File: config.mk
export PLATFORM = ihp-sg13g2
export DESIGN_NAME = serial_adder
export DESIGN_NICKNAME = d
export VERILOG_FILES = /design/src/rtl/adder_pkg.sv /design/src/rtl/digit_adder.sv /design/src/rtl/serial_adder.sv
export SDC_FILE = /design/constraint.sdc
export NUM_CORES = 1
export LEC_CHECK = 0
export BUFFER_PORTS_ARGS = -buffer_cell sg13g2_buf_2
export CORE_UTILIZATION = 60
export CTS_CLUSTER_SIZE = 5
export DETAILED_ROUTE_END_ITERATION = 10
export PLACE_DENSITY = 0.83
export SYNTH_ARGS = -nofsm -noshare
export SYNTH_HDL_FRONTEND = slang
export SYNTH_SLANG_ARGS = --single-unit
File: constraint.sdc
create_clock -name clk -period 2.2 [get_ports clk]
set_input_delay 0.11 -clock clk [delete_from_list [all_inputs] [get_ports clk]]
set_output_delay 0.11 -clock clk [all_outputs]
set_load 0.02 [all_outputs]
File: src/rtl/adder_pkg.sv
// Shared definitions for the digit-serial adder: FSM states, operation
// encodings and the digit-counter width helper.
package adder_pkg;

  typedef enum logic [1:0] {
    IDLE = 2'd0,
    RUN  = 2'd1,
    DONE = 2'd2
  } state_t;

  localparam logic OP_ADD = 1'b0;
  localparam logic OP_SUB = 1'b1;

  // Bits needed to count N = width/digit digits; never less than one bit.
  function automatic int cnt_width(input int width, input int digit);
    int n;
    n = width / digit;
    if (n <= 1) return 1;
    return $clog2(n);
  endfunction

endpackage

File: src/rtl/digit_adder.sv
// Combinational DIGIT-bit ripple adder built from one-bit full-adder cells.
// Also exposes the carry into the top cell so the caller can form signed
// overflow from the final digit.
module digit_adder #(
  parameter int DIGIT = 1
) (
  input  logic [DIGIT-1:0] x,
  input  logic [DIGIT-1:0] y,
  input  logic             ci,
  output logic [DIGIT-1:0] s,
  output logic             co,
  output logic             c_msb_in
);

  logic [DIGIT:0] c;

  assign c[0] = ci;

  for (genvar i = 0; i < DIGIT; i++) begin : g_cell
    assign s[i]   = x[i] ^ y[i] ^ c[i];
    assign c[i+1] = (x[i] & y[i]) | (x[i] & c[i]) | (y[i] & c[i]);
  end

  assign co       = c[DIGIT];
  assign c_msb_in = c[DIGIT-1];

endmodule

File: src/rtl/serial_adder.sv
// Digit-serial adder/subtractor. Processes DIGIT bits per clock through a
// single digit_adder slice with a registered carry, finishing a WIDTH-bit
// add (a+b+cin) or subtract (a-b) in WIDTH/DIGIT RUN cycles.
module serial_adder
  import adder_pkg::*;
#(
  parameter int WIDTH = 8,
  parameter int DIGIT = 1
) (
  input  logic             clk,
  input  logic             rst,
  input  logic             start,
  input  logic             op,
  input  logic [WIDTH-1:0] a,
  input  logic [WIDTH-1:0] b,
  input  logic             cin,
  output logic             ready,
  output logic             busy,
  output logic             done,
  output logic [WIDTH-1:0] sum,
  output logic             cout,
  output logic             ovf
);

  localparam int N  = WIDTH / DIGIT;
  localparam int CW = cnt_width(WIDTH, DIGIT);
  localparam logic [CW-1:0] LAST_CNT = CW'(N - 1);

  if ((DIGIT < 1) || (DIGIT > WIDTH) || (WIDTH % DIGIT != 0)) begin : g_bad_param
    $error("serial_adder: WIDTH (%0d) must be a multiple of DIGIT (%0d), 1 <= DIGIT <= WIDTH",
           WIDTH, DIGIT);
  end

  state_t           state;
  state_t           state_next;
  logic [WIDTH-1:0] a_sh;
  logic [WIDTH-1:0] b_sh;
  logic [WIDTH-1:0] res_sh;
  logic [WIDTH-1:0] res_next;
  logic             carry;
  logic [CW-1:0]    cnt;
  logic             accept;
  logic             last;
  logic [DIGIT-1:0] slice_s;
  logic             slice_co;
  logic             slice_cmsb;

  assign ready  = (state == IDLE) || (state == DONE);
  assign busy   = (state == RUN);
  // DONE lasts exactly one cycle, so the state itself is the done pulse.
  assign done   = (state == DONE);
  assign accept = ready & start;
  assign last   = (state == RUN) && (cnt == LAST_CNT);

  digit_adder #(
    .DIGIT (DIGIT)
  ) u_slice (
    .x        (a_sh[DIGIT-1:0]),
    .y        (b_sh[DIGIT-1:0]),
    .ci       (carry),
    .s        (slice_s),
    .co       (slice_co),
    .c_msb_in (slice_cmsb)
  );

  // New digits enter the result from the MSB side; with a single digit the
  // slice output is the whole result.
  if (N == 1) begin : g_one_digit
    assign res_next = slice_s;
  end else begin : g_multi_digit
    assign res_next = {slice_s, res_sh[WIDTH-1:DIGIT]};
  end

  // Next-state logic: start only matters while ready.
  always_comb begin
    state_next = state;
    case (state)
      IDLE:    if (start) state_next = RUN;
      RUN:     if (cnt == LAST_CNT) state_next = DONE;
      DONE:    state_next = start ? RUN : IDLE;
      default: state_next = IDLE;
    endcase
  end

  // FSM state register.
  always_ff @(posedge clk) begin
    if (rst) state <= IDLE;
    else     state <= state_next;
  end

  // Operand/result shift registers, carry, digit counter and output registers.
  always_ff @(posedge clk) begin
    if (rst) begin
      a_sh   <= '0;
      b_sh   <= '0;
      res_sh <= '0;
      carry  <= 1'b0;
      cnt    <= '0;
      sum    <= '0;
      cout   <= 1'b0;
      ovf    <= 1'b0;
    end else if (accept) begin
      a_sh   <= a;
      b_sh   <= (op == OP_SUB) ? ~b : b;
      carry  <= (op == OP_SUB) ? 1'b1 : cin;
      res_sh <= '0;
      cnt    <= '0;
    end else if (state == RUN) begin
      a_sh   <= a_sh >> DIGIT;
      b_sh   <= b_sh >> DIGIT;
      res_sh <= res_next;
      carry  <= slice_co;
      if (last) begin
        cnt  <= '0;
        sum  <= res_next;
        cout <= slice_co;
        ovf  <= slice_co ^ slice_cmsb;
      end else begin
        cnt  <= cnt + 1'b1;
      end
    end
  end

endmodule

==> metrics.cfg, run 1 <==
[drt]
drt_iter0_drc = 77
drt_pass1_iterations = 4
vias = 1445
wl_metal4_um = 131
routedWlPerCell_um = 19.33
wl_metal3_um = 2048
drt_wl_total_um = 5432
drc = 0
detail_route.vias_per_cell = 5.142
antenna_left = 0
drt-metal2-wl_um = 3252

[setup_path]
crit_path_end_kind = register
worstPathMaxFanout = 8
crit_type = register to register
worstPathArrival_ps = 1320
slowest_delay_ps = 230
cp_top_family = simple AND/OR/NAND/NOR gates
worstPathRequired_ps = 2290
start_kind = register
cpMostUsedCell = buf_1
worstPathCellList = nand2b_2, buf_1, or2_1, buf_1, nand2_1, a21oi_1
crit_slowest_cell = dfrbpq_1
path_buf_inv = 2

[finish]
layout-drive-gt1-share_pct = 18.15
regArea_sq_mm = 0.001911
area_growth_pct = 21.02
num-fill-cells = 248
multi_input_area_sq_mm = 0.001326
nets = 303
diodes = 0

[sta]
rsz0062_at_grt = no
worst_pin_slew_ps = 185.4
hold_viol = 0
drv_fanout = 0
fmax_mhz = 815.2
fin_crit_ps = 1227
setup_tns_ps = 0
whs_ps = 76.18
finalCritPeriodShare_pct = 55.76
setup_viol = 0
slew_headroom_pct = 92.60
finalClockSkew_ps = 2.200
drv_slew = 0

[cts]
clockBufferDepth = 2
tritoncts = built
clock-sinks = 39
ctsResizeCount = 0
clockRootBuffer = buf_4
hold_buffers = 0
post-cts-setup-buffer-count = 0
clk_latency_ps = 220
htree_num_levels = 3
clk_pin_slew_ps = 40
cts-buffers-inserted = 9

[die]
nWellTaps = 0
rows = 19
coreArea_sq_mm = 0.005343
die-area_sq_mm = 0.01208
ios = 34
dieHeight_um = 109.9
die_x_um = 109.9
initial_utilization_pct = 62.99

[logic_synthesis]
synth-xor-area-share_pct = 5.607
synth-compound-area-share_pct = 12.12
syn_area_per_cell_sq_um = 17.08
yosys.area_share.simple_pct = 21.67
yosysWarnings = 1
muxShareOfSynthArea_pct = 0
syn_inst = 197
synth_cell_type_count = 26
synth_comb_area_leader = simple AND/OR/NAND/NOR gates
synthesis.area_sq_mm = 0.003366
ys_ff_latch = 39
synth_flop_cell = dfrbpq_1
ys_seq_area_share_pct = 56.77

[pwr]
p_per_area_mw_per_mm2 = 345.8
ir_drop_v = 0.002218
leakage_nw = 96.20

[global_routing]
grt_pass1_wl_um = 9115
gr-usage-all-layers_pct = 6.874
grt_max_degree = 9
grt_pass1_vias = 1551
grt_antenna_before_repair = 0
overflow = 0

[outcome]
status = complete, no violations

[placement]
port_buffers = 33
gp_congestion = 0.4561
post-dp-hpwl_um = 4259

[run]
maxCapViolCount = 0

[min_path]
hold_class = input port to register

==> registers in the layout, summed over array words and instances, names as in the netlist <==
register	cells
a_sh	8
res_sh	7
ovf	1
cout	1
state	2
sum	8
b_sh	8
cnt	3
carry	1
==> where the power goes <==
group,switching (mW),total [mW],internal [mW]
Combinational,0.0631,0.104,0.0409
Sequential,0.0142,1.01,0.994
Clock,0.146,0.297,0.151
==> stage by stage <==
stage / setup WS [ps] / cell area, sq um / std cells / total power [mW] / utilization (%)
after floorplan: 1410 / 3642 / 235 / 1.089 / -
after detailed placement: 984.0 / 3937 / 271 / 1.122 / 73.68
after global routing: 849.5 / 4073 / 281 / 1.461 / 76.23
final: 973.3 / 4073 / 281 / 1.409 / 76.23
after CTS: 947.2 / 4073 / 281 / 1.418 / 76.23
after global placement: 1016 / 3937 / 271 / 1.118 / 73.68
==> synthesized netlist by cell type (3+ instances only) <==
library cell / number / area (sq um)
nor4_1: 4 / 43.55
xnor2_1: 3 / 43.55
buf_1: 3 / 21.77
buf_2: 6 / 54.43
nand2b_1: 3 / 27.22
xor2_1: 10 / 145.2
dfrbpq_1: 39 / 1911
nand2_1: 44 / 319.3
nor2_1: 24 / 174.2
a22oi_1: 12 / 130.2
nor2_2: 4 / 43.55
a21oi_1: 27 / 244.9
==> cell type report <==
type,instances,share of cell area (%)
tie cells,39,6.949
inverters,2,0.4009
clock buffers,9,3.207
multi-input cells,144,32.56
flip-flops and latches,39,46.90
clock inverters,1,0.1336
repair buffers,47,9.844
==> cell usage in the layout (no fill, tap or decap), types with 2 or more instances in the layout <==
cell / synthesis / final
a22oi_1: 12 / 12
nand2_1: 44 / 44
a21oi_1: 27 / 27
nor2_2: 4 / 4
tiehi: 1 / 39
dfrbpq_1: 39 / 39
buf_2: 6 / 33
buf_1: 3 / 14
nor2_1: 24 / 24
xnor2_1: 3 / 3
o21ai_1: 2 / 2
buf_4: 2 / 9
nor4_1: 4 / 4
xor2_1: 10 / 10
nor3_2: 2 / 2
nand3_1: 2 / 2
inv_1: 1 / 2
nand2b_1: 3 / 3
==> worst register-to-register path, stage by stage, from the launching register on <==
cell and delay (ps):
dfrbpq_1 230, nand2b_2 110, buf_1 190, or2_1 170, buf_1 200, nand2_1 120, a21oi_1 90
==> layer usage <==
layer,part of all wire (%),vias to the layer above,GRT usage (%)
Metal3,38,17,8.935
Metal1,-,821,-
Metal2,60,607,20.10
Metal4,2.4,0,0
Metal5,0,-,0
==> path summary, 6_finish.rpt <==
path                    startpoint                    to  slack (ps)  depth (start not counted)
min reg2reg    sum[1]$_SDFFE_PP0P_   sum[1]$_SDFFE_PP0P_         300                          2
max          state[0]$_SDFFE_PP0P_   sum[3]$_SDFFE_PP0P_         970                          6
max reg2reg  state[0]$_SDFFE_PP0P_   sum[3]$_SDFFE_PP0P_         970                          6
min                            rst  a_sh[7]$_SDFFE_PP0P_          80                          2
==> logic make-up after synthesis <==
group | Yosys count
and+or+nand+nor | 89
AOI/OAI and AO/OA | 42
DFF | 39
xor gates and xnor gates | 13
buffers and inverters | 13
other | 1
Note: power is estimated with default switching activity, not from simulation.
==> inputs of run 2 (changes only) <==
--- a/config.mk
+++ b/config.mk
@@ -5,11 +5,12 @@
 export SDC_FILE = /design/constraint.sdc
 export NUM_CORES = 1
 export LEC_CHECK = 0
+export ABC_AREA = 1
 export BUFFER_PORTS_ARGS = -buffer_cell sg13g2_buf_2
-export CORE_UTILIZATION = 60
+export CORE_UTILIZATION = 51
 export CTS_CLUSTER_SIZE = 5
 export DETAILED_ROUTE_END_ITERATION = 10
-export PLACE_DENSITY = 0.83
+export PLACE_DENSITY = 0.73
 export SYNTH_ARGS = -nofsm -noshare
 export SYNTH_HDL_FRONTEND = slang
 export SYNTH_SLANG_ARGS = --single-unit
==> constraint.sdc (replaced) <==
create_clock -name clk -period 1 [get_ports clk]
set_input_delay 0.05 -clock clk [delete_from_list [all_inputs] [get_ports clk]]
set_output_delay 0.05 -clock clk [all_outputs]
set_load 0.02 [all_outputs]
==> run 2 against run 1 <==
Critical endpoint is now res_sh[3]$_SDFFE_PP0P_. Global-route usage is 0.52 points lower. Non-clock buffer count up 4. Clock power rose by 130%. Cell count rose by 15%. Highest routed layer unchanged. Hold slack got worse by 66 ps. Synthesized area is 7.9% higher. First-iteration DRC count is 21% higher. Critical path depth is the same. Cell area rose by 7.1%. Sequential power is 120% higher. Worst setup slack worse by 890 ps.
==> metrics.cfg, run 2 <==
[die]
nWellTaps = 0  ; unchanged
rows = 21  ; +2
coreArea_sq_mm = 0.006668  ; +25%
ios = 34  ; unchanged
dieHeight_um = 119.4  ; +8.6%
die_x_um = 119.4  ; +8.6%
initial_utilization_pct = 54.48  ; -8.5 points
die-area_sq_mm = 0.01426  ; +18%

[setup_path]
start_kind = register
cpMostUsedCell = buf_2
worstPathRequired_ps = 1100  ; -1190 ps
cp-startpoint = state[0]$_SDFFE_PP0P_
worstPathCellList = inv_8, nor2_2, buf_2, buf_2, o21ai_1, a21oi_1
r2r-end = res_sh[3]$_SDFFE_PP0P_
reg2reg_depth = 6  ; unchanged
worstPathMaxFanout = 8  ; unchanged
crit_type = register to register
slowest_delay_ps = 240  ; about the same
crit_slowest_cell = dfrbpq_2
endpoint = res_sh[3]$_SDFFE_PP0P_
worstPathArrival_ps = 1020  ; -300 ps
path_depth = 6  ; unchanged
crit_path_end_kind = register
r2r_start = state[0]$_SDFFE_PP0P_
rrSetupSlack_ps = 80  ; -890 ps
cp_top_family = buffers and inverters
path_buf_inv = 3  ; +1

[pwr]
intPower_mw = 2.651  ; +120%
combPwrFrac_pct = 8.8  ; +1.4 points
p_sw_mw = 0.5461  ; +140%
p_total_mw = 3.198  ; +130%
clkPwrFrac_pct = 21.1  ; about the same
p_seq_share_pct = 70.1  ; -1.4 points
p_per_area_mw_per_mm2 = 732.8  ; +110%
p_sw_share_pct = 17.08  ; +1.2 points
ir_drop_v = 0.009110  ; +310%
leakage_nw = 160.9  ; +67%

[logic_synthesis]
ys_ff_latch = 39  ; unchanged
synthTopCellsByArea = dfrbpq_1, nand2_1, a21oi_1
netlist.area_leader.share_pct = 52.60  ; -4.2 points
syn_area_per_cell_sq_um = 15.33  ; -10%
synth_flop_cell = dfrbpq_1
synth_top_area_cell = dfrbpq_1
synthesis.area_sq_mm = 0.003632  ; +7.9%
syn_inst = 237  ; +20%
yosysWarnings = 1  ; unchanged
synth_cell_type_count = 23  ; -12%
ys_seq_area_share_pct = 52.60  ; -4.2 points
synthTopCellsByCount = nand2_1, dfrbpq_1, nor2_1
synth.most_common_cell = nand2_1

[cts]
tritoncts = built
clockBufferDepth = 2  ; unchanged
clk_pin_slew_ps = 40  ; about the same
clockRootBuffer = buf_4
clock-sinks = 39  ; unchanged
clk_latency_ps = 230  ; about the same
htree_num_levels = 3  ; unchanged
cts-buffers-inserted = 9  ; unchanged

[sta]
fmax_mhz = 1090  ; +34%
whs_ps = 10.66  ; -65.52 ps
timing.final.ws_setup_ps = 82.23  ; -891.1 ps
drv_fanout = 0  ; unchanged
finalCritPeriodShare_pct = 91.78  ; +36 points
worst_pin_slew_ps = 161.5  ; -23.90 ps
drv_slew = 0  ; unchanged
setup_tns_ps = 0  ; unchanged
hold_viol = 0  ; unchanged
setup_viol = 0  ; unchanged
finalClockSkew_ps = 2.851  ; +0.6512 ps
rsz0062_at_grt = no
fin_crit_ps = 917.8  ; -308.9 ps
slew_headroom_pct = 93.56  ; +0.95 points

[drt]
vias = 1624  ; +12%
drt_pass1_iterations = 4  ; unchanged
antenna_left = 0  ; unchanged
wl_metal4_um = 91  ; -31%
drt_iter0_drc = 93  ; +21%
drc = 0  ; unchanged
drt_wl_total_um = 6022  ; +11%
drt-metal2-wl_um = 3397  ; +4.5%
routedWlPerCell_um = 18.59  ; -3.9%
wl_metal3_um = 2533  ; +24%
detail_route.vias_per_cell = 5.012  ; -2.5%

[run]
maxCapViolCount = 0  ; unchanged

[placement]
place_ws_ps = 43.10  ; -940.9 ps
post-dp-hpwl_um = 4776  ; +12%
gp_congestion = 0.4855  ; +6.4%
port_buffers = 33  ; unchanged

[finish]
area_growth_pct = 20.13
layout-drive-gt1-share_pct = 19.44  ; +1.3 points
mostFrequentLayoutCell = nand2_1
top_regs = a_sh: 8 flops, b_sh: 8 flops, sum: 8 flops
final_util_pct = 65.44  ; -11 points
nets = 346  ; +14%
final_cell_mix = nand2_1, tiehi, buf_2
diodes = 0  ; unchanged

[global_routing]
gr-usage-all-layers_pct = 6.354  ; -0.52 points
grt_pass1_wl_um = 9885  ; +8.4%
overflow = 0  ; unchanged
grt_antenna_before_repair = 0  ; unchanged
grt_max_degree = 9  ; unchanged
grt_pass1_vias = 1706  ; +10%

[min_path]
hold_class = input port to register

[outcome]
status = complete, no violations

## run 2: worst min-delay path: cells and delay by family
| kind | cells | cell delay [ps] |
|---|---|---|
| simple gates | 2 | 100 |
| buf+inv | 1 | 60 |
## run 2: metal layers
layer	vias to the layer above	GRT usage [%]	part of all wire, %
Metal2	685	16.25	56
Metal1	924	-	-
Metal5	-	0	0
Metal4	0	0	1.5
Metal3	15	9.924	42
## run 2: repair_timing
action / 4_1_cts / 5_1_grt
endpoints found under the setup margin: 0 / 7
resized for setup: 0 / 1
setup buffers: 0 / 0
hold buffers: 0 / 0
## run 2: cell type report
class	instances	area (sq um)
Timing Repair Buffer	51	480.8
Inverter	19	119.8
Tie cell	39	283.0
Fill cell	360	2304
Sequential cell	39	1912
Multi-Input combinational cell	166	1432
Clock buffer	9	130.6
Clock inverter	1	5.443
## run 2: power groups by stage
| stage | clock network (mW) | registers [mW] | logic [mW] |
|---|---|---|---|
| finish | 0.675 | 2.24 | 0.281 |
| global route | 0.751 | 2.25 | 0.324 |
| CTS | 0.688 | 2.24 | 0.280 |
| detailed placement | 0 | 2.27 | 0.279 |
| global placement | 0 | 2.26 | 0.274 |
| floorplan | 0 | 2.25 | 0.215 |
## run 2: kinds of logic (layout without fill, tap and decap cells)
group / Yosys count / after routing / share of synthesized area [%]
buf+inv: 31 / 80 / 7.793
xor+xnor: 9 / 9 / 3.597
compound gates: 39 / 39 / 9.936
simple gates: 118 / 118 / 25.88
other cells: 1 / 39 / 0.1998
flops: 39 / 39 / 52.60
## run 2: worst min-delay path by stage
stage	startpoint	endpoint	slack [ps]	cells after the start
after detailed placement	a[7]	a_sh[7]$_SDFFE_PP0P_	250	3
after CTS	a[7]	a_sh[7]$_SDFFE_PP0P_	10	3
after global placement	a[6]	a_sh[6]$_SDFFE_PP0P_	240	3
final	a[6]	a_sh[6]$_SDFFE_PP0P_	10	3
after floorplan	a[6]	a_sh[6]$_SDFFE_PP0P_	170	2
after global routing	a[6]	a_sh[6]$_SDFFE_PP0P_	4	3
## run 2: metrics by stage
| step | cell area (sq um) | instances |
|---|---|---|
| global placement | 4226 | 314 |
| CTS | 4362 | 324 |
| finish | 4364 | 324 |
| global route | 4364 | 324 |
| detailed placement | 4226 | 314 |
| floorplan | 3908 | 275 |
==> inputs of run 3 (changes only) <==
--- a/config.mk
+++ b/config.mk
@@ -10,7 +10,7 @@
 export CORE_UTILIZATION = 51
 export CTS_CLUSTER_SIZE = 5
 export DETAILED_ROUTE_END_ITERATION = 10
-export PLACE_DENSITY = 0.73
+export PLACE_DENSITY_LB_ADDON = 0.08
 export SYNTH_ARGS = -nofsm -noshare
 export SYNTH_HDL_FRONTEND = slang
 export SYNTH_SLANG_ARGS = --single-unit
==> run 3 against run 2 <==
Critical path depth is the same. Clock skew up 1.3 ps. Sequential share of layout area is 0.20 points lower. Cell area rose by 0.46%. Hold slack better by 13 ps. Via count down 0.92%. Sequential power about the same. Count of clock-buffer cells in the layout is the same. Critical path type unchanged.
==> metrics.cfg, run 3 (synthesis gave the netlist of run 2 again) <==
[outcome]
status = complete, no violations

[sta]
setup_viol = 0  ; unchanged
drv_fanout = 0  ; unchanged
drv_slew = 0  ; unchanged
hold_viol = 0  ; unchanged
fin_crit_ps = 933.2  ; +15.47 ps
finalCritPeriodShare_pct = 93.32  ; +1.5 points
fmax_mhz = 1072  ; -1.7%
rsz0062_at_grt = no
finalClockSkew_ps = 4.172  ; +1.320 ps
slew_headroom_pct = 94.33  ; +0.78 points
worst_pin_slew_ps = 142.1  ; -19.46 ps
setup_tns_ps = 0  ; unchanged

[finish]
num-fill-cells = 369  ; +2.5%
final_cell_mix = nand2_1, tiehi, buf_2
nets = 352  ; +1.7%
mostFrequentLayoutCell = nand2_1
diodes = 0  ; unchanged
area_growth_pct = 20.68
instances_no_fill = 330  ; +1.9%
layout-drive-gt1-share_pct = 18.48  ; -0.96 points
top_regs = a_sh: 8 flops, b_sh: 8 flops, sum: 8 flops

[drt]
top_layer = Metal4
vias = 1609  ; -0.92%
routedWlPerCell_um = 17.86  ; -3.9%
wl_metal4_um = 56  ; -38%
drt_pass1_iterations = 4  ; unchanged
detail_route.vias_per_cell = 4.876  ; -2.7%
drt_iter0_drc = 46  ; -51%
wl_metal3_um = 2638  ; +4.1%
drt-metal2-wl_um = 3197  ; -5.9%
drc = 0  ; unchanged
drt_wl_total_um = 5893  ; -2.1%
antenna_left = 0  ; unchanged

[setup_path]
rrSetupSlack_ps = 70  ; -20 ps
endpoint = res_sh[3]$_SDFFE_PP0P_
r2r_start = state[0]$_SDFFE_PP0P_
worstPathRequired_ps = 1090  ; about the same
worstPathMaxFanout = 8  ; unchanged
start_kind = register
crit_type = register to register
reg2reg_depth = 6  ; unchanged
worstPathArrival_ps = 1030  ; about the same
r2r-end = res_sh[3]$_SDFFE_PP0P_
crit_path_end_kind = register
cp-startpoint = state[0]$_SDFFE_PP0P_

[placement]
dp_cells = 319  ; +1.6%
post-dp-hpwl_um = 4686  ; -1.9%
port_buffers = 33  ; unchanged
gp_congestion = 0.4854  ; about the same

[global_routing]
grt_pass1_vias = 1750  ; +2.6%
grt_pass1_wl_um = 9712  ; -1.8%
grt_antenna_before_repair = 0  ; unchanged
gr-usage-all-layers_pct = 6.152  ; -0.20 points
overflow = 0  ; unchanged
grt_max_degree = 9  ; unchanged

[cts]
htree_num_levels = 3  ; unchanged
cts-buffers-inserted = 9  ; unchanged
clock-sinks = 39  ; unchanged
clockRootBuffer = buf_4
tritoncts = built
clockBufferDepth = 2  ; unchanged
clk_pin_slew_ps = 40  ; about the same
post-cts-setup-buffer-count = 0  ; unchanged
clk_latency_ps = 220  ; about the same

[die]
die-area_sq_mm = 0.01426  ; unchanged
ios = 34  ; unchanged
initial_utilization_pct = 54.48  ; unchanged
dieHeight_um = 119.4  ; unchanged
die_x_um = 119.4  ; unchanged
rows = 21  ; unchanged
coreArea_sq_mm = 0.006668  ; unchanged
nWellTaps = 0  ; unchanged

[min_path]
hold_class = input port to register

[run]
maxCapViolCount = 0  ; unchanged

[pwr]
leakage_nw = 156.3  ; -2.9%
ir_drop_v = 0.005935  ; -35%
p_per_area_mw_per_mm2 = 728.3  ; -0.61%

run 3: changes by cell type in the layout (fill, tap and decap cells not counted):
| cell | change |
|---|---|
| buf_1 | +7 |
| dlygate4sd3_1 | +1 |
| buf_8 | -2 |
run 3: per-layer routing:
| metal | vias to the layer above | GRT usage [%] |
|---|---|---|
| Metal5 | - | 0 |
| Metal4 | 0 | 0 |
| Metal2 | 662 | 14.65 |
| Metal1 | 936 | - |
| Metal3 | 11 | 10.43 |
run 3: area by class of cell:
cell class	instances	area (sq um)	area share [%]
repair buffers	57	500.8	11.42
clock inverters	1	5.443	0.1242
multi-input cells	166	1432	32.66
tie cells	39	283.0	6.457
inverters	19	119.8	2.732
flip-flops and latches	39	1912	43.63
clock buffers	9	130.6	2.980
run 3: critical path, stage by stage, from the launching register on:
cell and delay (ps):
dfrbpq_2 240, inv_8 40, nor2_2 90, buf_2 140, buf_2 140, o21ai_1 70, a21oi_1 80
run 3: what timing repair did:
| item | CTS | global route |
|---|---|---|
| hold endpoints to repair | 0 | 1 |
| resized for setup | 0 | 1 |
| hold buffers | 0 | 1 |
| setup endpoints to repair | 0 | 15 |
run 3: worst min path at each step:
stage / from / endpoint / slack, ps / cells after the start
after global routing: rst / sum[6]$_SDFFE_PP0P_ / 9 / 2
after CTS: a[6] / a_sh[6]$_SDFFE_PP0P_ / 10 / 3
final: rst / sum[5]$_SDFFE_PP0P_ / 20 / 2
after global placement: a[6] / a_sh[6]$_SDFFE_PP0P_ / 250 / 3
after detailed placement: a[7] / a_sh[7]$_SDFFE_PP0P_ / 250 / 3
after floorplan: a[6] / a_sh[6]$_SDFFE_PP0P_ / 170 / 2
run 3: power breakdown:
group          switching [mW]  internal [mW]  total (mW)
combinational           0.165          0.112       0.277
sequential             0.0379           2.20        2.24
clock                   0.340          0.332       0.673
total                   0.543           2.65        3.19
run 3: per-stage QoR:
| step | instance area, sq um | power (mW) | hold WS, ps | setup WS [ps] | util, % |
|---|---|---|---|---|---|
| finish | 4384 | 3.193 | 23.88 | 66.76 | 65.74 |
| global route | 4384 | 3.330 | 9.421 | 1.441 | 65.74 |
| CTS | 4365 | 3.215 | 9.636 | 6.099 | 65.47 |
| detailed placement | 4229 | 2.541 | 247.1 | 22.55 | 63.43 |
| global placement | 4229 | 2.535 | 245.8 | 77.50 | 63.43 |
| floorplan | 3908 | 2.466 | 173.9 | 159.1 | - |
